`config.mk`:
```
export PLATFORM = ihp-sg13g2
export DESIGN_NAME = pad_input_filter
export DESIGN_NICKNAME = d
export VERILOG_FILES = /design/src/rtl/pad_input_filter.sv
export SDC_FILE = /design/constraint.sdc
export NUM_CORES = 1
export LEC_CHECK = 0
export ABC_AREA = 1
export BUFFER_PORTS_ARGS = -buffer_cell sg13g2_buf_4
export CORE_MARGIN = 20
export CORE_UTILIZATION = 55
export DETAILED_ROUTE_END_ITERATION = 6
export GPL_TIMING_DRIVEN = 1
export PLACE_DENSITY = 0.76
export SLEW_MARGIN = 20
export SYNTH_ARGS = -nofsm -noshare
export SYNTH_HDL_FRONTEND = slang
export SYNTH_SLANG_ARGS = --single-unit
```
`constraint.sdc`:
```
create_clock -name clk_i -period 2.25 [get_ports clk_i]
set_clock_uncertainty 0.15 [all_clocks]
set_input_delay 0.225 -clock clk_i [delete_from_list [all_inputs] [get_ports clk_i]]
set_output_delay 0.225 -clock clk_i [all_outputs]
set_load 0.03 [all_outputs]
```
`src/rtl/pad_input_filter.sv`:
```
// pad_input_filter: synchronises, debounces and edge-detects raw pad inputs
// ahead of pad_control. Each pin has a two-flop synchroniser, a tick-driven
// stability counter (or a bypass path), registered rise/fall pulses and a
// sticky event flag. The interrupt is the masked OR of the event flags.
module pad_input_filter #(
    parameter int N_PINS  = 32,
    parameter int CNT_W   = 8,
    parameter int PRESC_W = 16
) (
    input  logic               clk_i,
    input  logic               rst_i,
    input  logic [N_PINS-1:0]  pad_in_i,
    input  logic [N_PINS-1:0]  filt_en_i,
    input  logic [PRESC_W-1:0] presc_i,
    input  logic [CNT_W-1:0]   thresh_i,
    input  logic [N_PINS-1:0]  irq_mask_i,
    input  logic [N_PINS-1:0]  evt_clr_i,
    output logic [N_PINS-1:0]  filt_o,
    output logic [N_PINS-1:0]  rise_o,
    output logic [N_PINS-1:0]  fall_o,
    output logic [N_PINS-1:0]  evt_o,
    output logic               irq_o
);

    localparam logic [CNT_W-1:0]   CNT_ZERO   = {CNT_W{1'b0}};
    localparam logic [CNT_W-1:0]   CNT_ONE    = {{(CNT_W-1){1'b0}}, 1'b1};
    localparam logic [CNT_W:0]     CNT_ONE_X  = {{CNT_W{1'b0}}, 1'b1};
    localparam logic [PRESC_W-1:0] PC_ZERO    = {PRESC_W{1'b0}};
    localparam logic [PRESC_W-1:0] PC_ONE     = {{(PRESC_W-1){1'b0}}, 1'b1};
    localparam logic [N_PINS-1:0]  PINS_ZERO  = {N_PINS{1'b0}};

    logic [N_PINS-1:0]  s1_r;
    logic [N_PINS-1:0]  s2_r;
    logic [PRESC_W-1:0] pc_r;
    logic [PRESC_W-1:0] pc_next_s;
    logic               tick_s;
    logic [CNT_W-1:0]   thr_s;
    logic [CNT_W-1:0]   cnt_r      [N_PINS];
    logic [CNT_W-1:0]   cnt_next_s [N_PINS];
    logic [CNT_W:0]     cnt_inc_s  [N_PINS];
    logic [N_PINS-1:0]  filt_r;
    logic [N_PINS-1:0]  filt_next_s;
    logic [N_PINS-1:0]  rise_r;
    logic [N_PINS-1:0]  fall_r;
    logic [N_PINS-1:0]  evt_r;

    // Two-flop synchroniser for the asynchronous pad inputs.
    always_ff @(posedge clk_i) begin
        if (rst_i) begin
            s1_r <= PINS_ZERO;
            s2_r <= PINS_ZERO;
        end else begin
            s1_r <= pad_in_i;
            s2_r <= s1_r;
        end
    end

    // Prescaler tick; the >= compare makes a lowered presc_i fire at once.
    always_comb begin
        tick_s    = 1'b0;
        pc_next_s = pc_r;
        if (pc_r >= presc_i) begin
            tick_s    = 1'b1;
            pc_next_s = PC_ZERO;
        end else begin
            tick_s    = 1'b0;
            pc_next_s = pc_r + PC_ONE;
        end
    end

    // Prescaler counter register.
    always_ff @(posedge clk_i) begin
        if (rst_i) begin
            pc_r <= PC_ZERO;
        end else begin
            pc_r <= pc_next_s;
        end
    end

    // Effective threshold: a programmed zero behaves as one.
    always_comb begin
        thr_s = thresh_i;
        if (thresh_i == CNT_ZERO) begin
            thr_s = CNT_ONE;
        end else begin
            thr_s = thresh_i;
        end
    end

    // Per-pin debounce decision: bypass, count on mismatch, or restart on match.
    always_comb begin
        filt_next_s = filt_r;
        for (int k = 0; k < N_PINS; k++) begin
            cnt_next_s[k] = cnt_r[k];
            cnt_inc_s[k]  = {1'b0, cnt_r[k]} + CNT_ONE_X;
            if (!filt_en_i[k]) begin
                filt_next_s[k] = s2_r[k];
                cnt_next_s[k]  = CNT_ZERO;
            end else if (tick_s) begin
                if (s2_r[k] != filt_r[k]) begin
                    if (cnt_inc_s[k] >= {1'b0, thr_s}) begin
                        filt_next_s[k] = s2_r[k];
                        cnt_next_s[k]  = CNT_ZERO;
                    end else begin
                        cnt_next_s[k]  = cnt_inc_s[k][CNT_W-1:0];
                    end
                end else begin
                    cnt_next_s[k] = CNT_ZERO;
                end
            end else begin
                cnt_next_s[k]  = cnt_r[k];
                filt_next_s[k] = filt_r[k];
            end
        end
    end

    // Stability counters.
    always_ff @(posedge clk_i) begin
        for (int k = 0; k < N_PINS; k++) begin
            if (rst_i) begin
                cnt_r[k] <= CNT_ZERO;
            end else begin
                cnt_r[k] <= cnt_next_s[k];
            end
        end
    end

    // Filtered level plus edge pulses aligned with the level change.
    always_ff @(posedge clk_i) begin
        if (rst_i) begin
            filt_r <= PINS_ZERO;
            rise_r <= PINS_ZERO;
            fall_r <= PINS_ZERO;
        end else begin
            filt_r <= filt_next_s;
            rise_r <= filt_next_s & ~filt_r;
            fall_r <= ~filt_next_s & filt_r;
        end
    end

    // Sticky edge events; a new edge beats a simultaneous clear.
    always_ff @(posedge clk_i) begin
        if (rst_i) begin
            evt_r <= PINS_ZERO;
        end else begin
            evt_r <= (evt_r & ~evt_clr_i) | rise_r | fall_r;
        end
    end

    assign filt_o = filt_r;
    assign rise_o = rise_r;
    assign fall_o = fall_r;
    assign evt_o  = evt_r;
    assign irq_o  = |(evt_r & irq_mask_i);

endmodule

```
# Word level (Yosys, flattened, before mapping)
# Memories as Yosys holds them, arrays and structs flattened.
# Index checks and enable logic that the tools add are counted.
[op_classes]
addsub = 33
order_cmp = 33
eq_ne = 32
n_mux = 293
bitwise_logic = 41
reduce_logical = 3
[ops]
columns = ["cell", "count"]
rows = [
  ["8-bit two-way mux", 161],
  ["8-bit by 1-bit adder with 9-bit output (second input constant)", 32],
  ["9-bit by 8-bit greater-or-equal comparator with 1-bit output", 32],
  ["1-bit two-way mux", 132],
  ["32-bit bitwise AND", 4],
  ["32-bit NOT", 3],
  ["32-bit OR", 2],
  ["1-bit != test", 32],
  ["1-bit OR", 32],
  ["32-bit OR reduction", 1],
  ["16-bit by 1-bit adder with 16-bit output (second input constant)", 1],
  ["16-bit greater-or-equal comparator", 1],
  ["8-bit zero test", 1],
  ["2-bit OR reduction", 1],
]
[totals]
ff_bits = 208
ramBits = 256
in_bits = 154
out_inout_bits = 129
wordCells = 443
memories = 1
[memory_table]
columns = ["name", "depth", "width", "rd", "rd_clocked_by_memory_dff", "wr", "line", "text"]
rows = [
  ["cnt_r", 32, 8, 32, 0, 32, "38", "logic [CNT_W-1:0] cnt_r [N_PINS];"],
]

# Longest topological paths before layout
# Gate-level depths: netlist of the first run.
[depth]
word_depth = 9
depth_mapped = 23
depth_no_buf = 21

# Worst setup path after synthesis of the first run
# Ideal clock, no wire load.
[synth_timing]
path_type = "input to register"
from = "in thresh_i[5]"
to = "mem cnt_r[22][5], in the netlist cnt_r[1][53]"
setup_ps = 120
t_arrival_ps = 1399
required_time_ps = 1980
setup_slack_ps = 581
path_stages = 18
path_buffers = 3
cell_sequence = "buf_4 > inv_4 > nand2_2 > nor2_2 > nand2_2 > nand2_2 > buf_8 > buf_16 > nand2_2 > o21ai_1 > a21oi_2 > nor2b_2 > o21ai_1 > nand2_2 > nand3_1 > nor2_2 > a21oi_2 > nor2_2"
[synth_lines]
columns = ["item", "line", "text"]
rows = [
  ["start: declaration", "15", "input logic [CNT_W-1:0] thresh_i,"],
  ["end: declaration", "38", ""],
]

==> metrics.cfg, run 1 <==
[routing]
maxUsedRoutingLayer=Metal5
ant_nets=0
drc=0
routed_via_density=5.60
finalWirelength_um=111000
wl_metal4_um=6600
wl_per_cell_um=24.8
wl_metal3_um=42400
drtPass1Iterations=5
vias=25192
route.layer.metal2.wl_um=62300
first_iter_violations=1410

[timing]
hold_violations=0
rsz0062_at_grt=no
layout_setup_ws_ns=0.240
setup_viol=0
worstMarginPinSlew_ns=0.516
maxSlewViolCount=0
tns_ns=0
post-route-period-util=0.893
slew-limit-headroom=0.794
drv_fanout=1
fmax_mhz=498
min_period_ns=2.01

[job]
drv_cap=0

[setup_path]
critical_path_class=reg2reg
critPathRequiredTime_ns=2.28
r2r_start=cnt_r[0][112]
cp.arrival_ns=2.04
crit_fanout=8
critPathLaunch=cnt_r[0][112]
cp-start-kind=flop
end_kind=flop

[synth]
ys_ff_latch=464
synth_cells=3568
synth_cell_types=31
syn_area_um2=50800
synth-main-ff-cell=dfrbpq_1
ys_warn_count=1
ys_seq_area_frac=0.448
syn_avg_cell_area_um2=14.2

[place]
dp_hpwl_um=85600
gp_congestion=0.548
place.port_buffers=282
dp.cells=4319
place_ws_ns=0.0850

[cells_and_area]
layout-drive-gt1-share=0.138
final_core_util=0.691
areaGrowthSynthToFinish_pct=23.3
diodes=0
fillers=4307
instances_no_fill=4496
fin_nets=4646

[floorplanning]
fp.dieW_um=344
floorplan.die_area_um2=118000
dieHeight_um=344
row_count=79
tap_cells=0
start_util=0.560
pin_count=283
coreArea_um2=90600

[status]
outcome=finished with violations
violations=max-fanout violations

[power_and_ir_drop]
power_frac_comb=0.060
powerDensity_nw_per_um2=326
p_seq_frac=0.558
p_clk_frac=0.383
switching_power_mw=3.34
ir_drop_v=0.00816
intPower_mw=17.0
p_sw_frac=0.164
p_leak_nw=2160

[min_path]
worstHoldPathType=in2reg
hp-start=rst_i

[global_routing]
grt_pass1_vias=24417
grt.total_usage=0.120
grt_max_degree=17
grt_pass1_wl_um=168000
overflow=0
antenna_found_initial=0

[clock_tree]
cts_setup_buffers=0
cts.sink_count=464
cts_tree=done
cts_root_buf=buf_16
clkTransAtPathRegs_ns=0.02
clkLatencyLatePin_ns=0.32
cts.path.max_buffers=3
cts_buffers=75
cts_max_level=4

## through the flow
stage          hold slack [ns]  cell area [µm²]  total power [mW]
6_report                0.0751            62600              20.4
3_3_place_gp            0.0979            57300              12.5
4_1_cts                 0.0137            62600              20.4
5_1_grt                 0.0268            62600              20.9
3_5_place_dp            0.0992            57300              12.5
2_1_floorplan           0.0964            54100              12.1
## power by group through the flow
stage               Combinational, mW  Sequential, mW  Clock, mW
floorplan                       0.594            11.5          0
global placement                 1.08            11.5          0
detailed placement               1.08            11.5          0
CTS                              1.20            11.4       7.84
global route                     1.34            11.4       8.14
finish                           1.22            11.4       7.80
## synth_stat cells (19+ instances only)
library cell	instances	area share
a21oi_1	372	0.066
a22oi_1	162	0.035
buf_1	69	0.0099
buf_2	54	0.0097
buf_4	40	0.011
buf_8	60	0.028
dfrbpq_1	464	0.45
inv_1	369	0.040
nand2_1	609	0.087
nand2_2	88	0.019
nand2b_1	145	0.026
nand3_1	106	0.019
nor2_1	353	0.050
nor2_2	19	0.0041
nor2b_1	113	0.020
nor2b_2	35	0.0088
nor3_1	81	0.014
nor3_2	33	0.011
o21ai_1	181	0.032
xnor2_1	103	0.029
xor2_1	73	0.021
## kinds of logic (layout without fill, tap and decap cells)
| kind of cell | after synthesis | after routing | synth area share |
|---|---|---|---|
| compound gates | 731 | 731 | 0.138 |
| simple gates | 1594 | 1594 | 0.262 |
| xor+xnor | 176 | 176 | 0.0503 |
| other cells | 1 | 464 | 0.000143 |
| flops | 464 | 464 | 0.448 |
| buf+inv | 602 | 1067 | 0.102 |
## area by class of cell
class	instances	area, µm²	area share
multi-input combinational	2501	22900	0.365
sequential	464	22700	0.363
timing repair buffer	609	7860	0.126
clock buffer	81	3670	0.0587
tie	464	3370	0.0538
inverter	377	2080	0.0333
## critical path: stages, from the launching register on
cell      delay, ns
dfrbpq_1       0.23
nand2_2        0.08
nor2_2         0.08
nand2_1        0.10
nor2_2         0.10
nand2_1        0.10
xnor2_1        0.15
a22oi_1        0.11
o21ai_1        0.07
nand2_1        0.04
o21ai_1        0.14
a21oi_2        0.14
nand2_1        0.06
buf_1          0.19
a21oi_1        0.11
## sequential cells by signal, summed over array words and instances (netlist names)
| register | count |
|---|---|
| s2_r | 32 |
| pc_r | 16 |
| filt_o | 32 |
| evt_o | 32 |
| s1_r | 32 |
| cnt_r | 256 |
| rise_o | 32 |
| fall_o | 32 |
## worst paths after layout
path	end	slack, ns	cells past startpoint
setup / recovery	cnt_r[0][113]	0.24	14
hold / removal	fall_o[20]	0.08	3
setup reg to reg	cnt_r[0][113]	0.24	14
hold reg to reg	s2_r[31]	0.11	1
## cell usage in the layout (no fill, tap or decap), drive strengths merged
cell type,count
xor2,73
dlygate4sd3,96
dfrbpq,464
a22oi,162
nand3b,5
nor4,2
xnor2,103
nor2b,148
o21ai,181
and2,2
nand4,3
a21oi,382
nor2,372
a221oi,6
nor3,114
nand2b,145
nand3,106
tiehi,464
inv,377
buf,594
nand2,697
## metal layers
| layer | vias up | track usage |
|---|---|---|
| Metal1 | 13201 | - |
| Metal2 | 11184 | 0.320 |
| Metal3 | 803 | 0.169 |
| Metal4 | 4 | 0.00688 |
| Metal5 | - | 0 |
## repair_timing
item                       CTS  global route
gates resized for setup      0             1
hold endpoints to repair   154             0
hold buffers                96             0
setup endpoints to repair    0            63
Power figures use the tool's default switching activity.
==> inputs of run 2 (changes only) <==
--- a/config.mk
+++ b/config.mk
@@ -12,6 +12,7 @@
 export DETAILED_ROUTE_END_ITERATION = 6
 export GPL_TIMING_DRIVEN = 1
 export PLACE_DENSITY = 0.76
+export RECOVER_POWER = 25
 export SLEW_MARGIN = 20
 export SYNTH_ARGS = -nofsm -noshare
 export SYNTH_HDL_FRONTEND = slang
==> metrics.cfg, run 2 (synthesis results as in run 1) <==
[status]
outcome=finished with violations
violations=max-fanout violations

[global_routing]
overflow=0
grt_max_degree=17
grt_pass1_vias=24417
grt_pass1_wl_um=168000
antenna_found_initial=0
grt.total_usage=0.120

[floorplanning]
start_util=0.560
floorplan.die_area_um2=118000
fp.dieW_um=344
pin_count=283
coreArea_um2=90600
dieHeight_um=344
row_count=79
tap_cells=0

[setup_path]
critPathLaunch=cnt_r[0][112]
cp-start-kind=flop
critPathRequiredTime_ns=2.29
critical_path.cell_chain=nand2_2, nor2_2, nand2_1, nor2_2, nand2_1, xnor2_1, a22oi_1, o21ai_1, nand2_1, o21ai_1, a21oi_2, nand2_1, buf_1, a21oi_1
crit_fanout=8
critical_path_class=reg2reg
crit_top_cell=nand2_1
slowest_delay_ns=0.23
cp.arrival_ns=2.05
ff2ff_setup_slack_ns=0.24
end_kind=flop
cpMaxStageDelayCell=dfrbpq_1
r2r_start=cnt_r[0][112]

[cells_and_area]
final_cell_mix=nand2_1 (608), dfrbpq_1 (464), tiehi (464)
fillers=4370
final_common_cell=nand2_1
sequential_cell_area_um2=22700
largest_register_ffs=256
fin_nets=4646
multi_input_area_um2=22900
diodes=0
final_core_util=0.685
regMostFlops=cnt_r
areaGrowthSynthToFinish_pct=22.2
layout-drive-gt1-share=0.119

[place]
gp_congestion=0.548
dp_hpwl_um=85600
place.port_buffers=282
place_ws_ns=0.0850

[clock_tree]
clkLatencyLatePin_ns=0.32
cts_max_level=4
cts_buffers=75
clkTransAtPathRegs_ns=0.02
cts_root_buf=buf_16
cts_setup_buffers=0
cts.path.max_buffers=3
cts_tree=done
cts.sink_count=464

[routing]
drtPass1Iterations=5
routed_via_density=5.61
first_iter_violations=1424
drc=0
ant_nets=0
vias=25237
wl_per_cell_um=24.8
finalWirelength_um=111000

[timing]
drv_fanout=1
setup_viol=0
layout_setup_ws_ns=0.238
rsz0062_at_grt=no
post-route-period-util=0.894
slew-limit-headroom=0.794
worstMarginPinSlew_ns=0.516
tns_ns=0
fmax_mhz=497
fin_hold_ws_ns=0.105
maxSlewViolCount=0
min_period_ns=2.01
hold_violations=0

[power_and_ir_drop]
p_leak_nw=2170
powerDensity_nw_per_um2=328
ir_drop_v=0.00815

[min_path]
worstHoldPathType=reg2reg
hp-start=s1_r[31]

[job]
drv_cap=0

==> run 2: cell count changes in the layout (fill, tap and decap cells not counted) <==
cell,previous run,this run
buf_4,290,205
dlygate4sd2_1,0,9
buf_2,30,29
buf_1,168,245
==> run 2: area by class of cell <==
cell class                 instances  area share
multi-input combinational       2501       0.369
sequential                       464       0.366
timing repair buffer             609       0.118
clock buffer                      81      0.0592
tie                              464      0.0543
inverter                         377      0.0336
==> run 2: worst max-delay path, delay by kind of cell, from the launching register on <==
kind | cells | cell delay, ns
xor+xnor | 1 | 0.15
simple gates | 7 | 0.56
buf+inv | 1 | 0.18
flops | 1 | 0.23
compound gates | 5 | 0.60
==> run 2: what timing repair did <==
| action | CTS | global route |
|---|---|---|
| gates resized for setup | 0 | 1 |
| setup endpoints to repair | 0 | 63 |
| hold buffers | 96 | 0 |
| endpoints found under the hold margin | 154 | 0 |
==> run 2: path summary, 6_finish.rpt <==
check	end	cells after the start
worst max-delay path	cnt_r[0][113]	14
worst min-delay path	s2_r[31]	1
worst max register to register	cnt_r[0][113]	14
worst min register to register	s2_r[31]	1
==> run 2: stage by stage <==
stage                     cell area, µm²  power (mW)  cells
after floorplan                    54100        12.1   4031
after global placement             57300        12.5   4319
after detailed placement           57300        12.5   4319
after CTS                          62600        20.4   4496
after global routing               62000        20.8   4496
final                              62000        20.4   4496
==> run 2: metal layers <==
metal,vias up,track usage,wire length [µm]
Metal3,796,0.169,42400
Metal4,10,0.00688,6430
Metal1,13206,-,-
Metal2,11225,0.320,62500
Metal5,-,0,73
==> run 2: where the power goes <==
part	switching [mW]	internal, mW
combinational	0.716	0.483
sequential	0.0510	11.3
clock	2.58	5.23
==> inputs of run 3 (changes only) <==
--- a/config.mk
+++ b/config.mk
@@ -8,10 +8,10 @@
 export ABC_AREA = 1
 export BUFFER_PORTS_ARGS = -buffer_cell sg13g2_buf_4
 export CORE_MARGIN = 20
-export CORE_UTILIZATION = 55
+export CORE_UTILIZATION = 40
 export DETAILED_ROUTE_END_ITERATION = 6
 export GPL_TIMING_DRIVEN = 1
-export PLACE_DENSITY = 0.76
+export PLACE_DENSITY = 0.58
 export RECOVER_POWER = 25
 export SLEW_MARGIN = 20
 export SYNTH_ARGS = -nofsm -noshare
==> constraint.sdc (replaced) <==
create_clock -name clk_i -period 2.25 [get_ports clk_i]
set_clock_uncertainty 0.15 [all_clocks]
set_input_delay 0.1125 -clock clk_i [delete_from_list [all_inputs] [get_ports clk_i]]
set_output_delay 0.1125 -clock clk_i [all_outputs]
set_load 0.03 [all_outputs]
==> metrics.cfg, run 3 (synthesis results as in run 1) <==
[cells_and_area]
largest_register_ffs=256
fin_nets=4665
layout-drive-gt1-share=0.113
final_common_cell=nand2_1
diodes=0
final_cell_mix=nand2_1 (608), dfrbpq_1 (464), tiehi (464)
areaGrowthSynthToFinish_pct=21.8
stdcell_area_um2=61800
regMostFlops=cnt_r

[place]
place.port_buffers=282
gp_congestion=0.527
dpl-instance-area_um2=57400
place_ws_ns=0.00189
dp_hpwl_um=92000

[global_routing]
grt_pass1_vias=23824
overflow=0
grt_max_degree=17
antenna_found_initial=0
grt_pass1_wl_um=173000
grt.total_usage=0.0942

[routing]
wl_metal4_um=3250
ant_nets=0
first_iter_violations=1152
routed_via_density=5.39
wl_per_cell_um=25.5
wl_metal3_um=46500
vias=24318
route.layer.metal2.wl_um=65500
finalWirelength_um=115000
drtPass1Iterations=4
drc=0

[power_and_ir_drop]
ir_drop_v=0.0155
p_leak_nw=4240
powerDensity_nw_per_um2=330

[clock_tree]
clkTransAtPathRegs_ns=0.02
cts_buffers=75
clkLatencyLatePin_ns=0.33
cts_max_level=4
cts_setup_buffers=0
cts_root_buf=buf_16
cts.sink_count=464
cts.path.max_buffers=3
cts_tree=done

[setup_path]
cp-start-kind=flop
critical_path_class=reg2reg
cp.arrival_ns=2.05
critPathRequiredTime_ns=2.30
end_kind=flop
crit_fanout=8

[timing]
rsz0062_at_grt=no
worstMarginPinSlew_ns=0.484
slew-limit-headroom=0.807
min_period_ns=1.99
fmax_mhz=501
tns_ns=0
post-route-period-util=0.886
drv_fanout=1
setup_viol=0
fin_hold_ws_ns=0.101
maxSlewViolCount=0
layout_setup_ws_ns=0.256
hold_violations=0

[status]
violations=max-fanout violations
outcome=finished with violations

[floorplanning]
coreArea_um2=125000
start_util=0.406
dieHeight_um=396
pin_count=283
floorplan.die_area_um2=157000
fp.dieW_um=396
tap_cells=0
row_count=93

[min_path]
worstHoldPathType=reg2reg

[job]
drv_cap=0

-- run 3: stage by stage --
stage | total power [mW] | utilization | cells
2_1_floorplan | 12.1 | - | 4031
3_3_place_gp | 12.6 | 0.459 | 4333
3_5_place_dp | 12.6 | 0.459 | 4335
4_1_cts | 20.6 | 0.502 | 4515
5_1_grt | 20.9 | 0.495 | 4515
6_report | 20.4 | 0.495 | 4515
-- run 3: final cells by class --
class,count,area (µm²)
tie cells,464,3370
repair buffers,628,7100
fillers,7471,63200
multi-input cells,2501,22900
clock buffers,81,3670
inverters,377,2080
flip-flops and latches,464,22700
-- run 3: path summary, 6_finish.rpt --
path | startpoint | end | slack, ns | cells past startpoint
setup / recovery | cnt_r[0][112] | cnt_r[0][119] | 0.26 | 12
hold / removal | s1_r[20] | s2_r[20] | 0.10 | 1
setup reg to reg | cnt_r[0][112] | cnt_r[0][119] | 0.26 | 12
hold reg to reg | s1_r[20] | s2_r[20] | 0.10 | 1
-- run 3: what timing repair did --
action / CTS / global route
setup endpoints to repair: 16 / 52
pin swaps: 0 / 0
resized for setup: 1 / 9
endpoints found under the hold margin: 290 / 0
hold buffers: 99 / 0
-- run 3: worst max-delay path, cell delays in order (launching register included) --
cell,delay (ns)
dfrbpq_1,0.23
nand2_2,0.08
nor2_2,0.07
nand2_1,0.10
nor2_2,0.09
nand2_1,0.10
nor2_1,0.13
a21oi_1,0.09
o21ai_1,0.30
a21oi_2,0.17
nand2_1,0.05
buf_1,0.22
nor2_1,0.08
-- run 3: per-layer routing --
layer / vias to the layer above / share of wire / GRT usage
Metal4: 0 / 0.028 / 0.00141
Metal1: 13248 / - / -
Metal2: 10688 / 0.57 / 0.247
Metal3: 382 / 0.40 / 0.139
Metal5: - / 0 / 0
-- run 3: power breakdown --
part / internal, mW / switching (mW)
clock network: 5.23 / 2.61
registers: 11.3 / 0.0501
logic: 0.465 / 0.716
total: 17.0 / 3.37
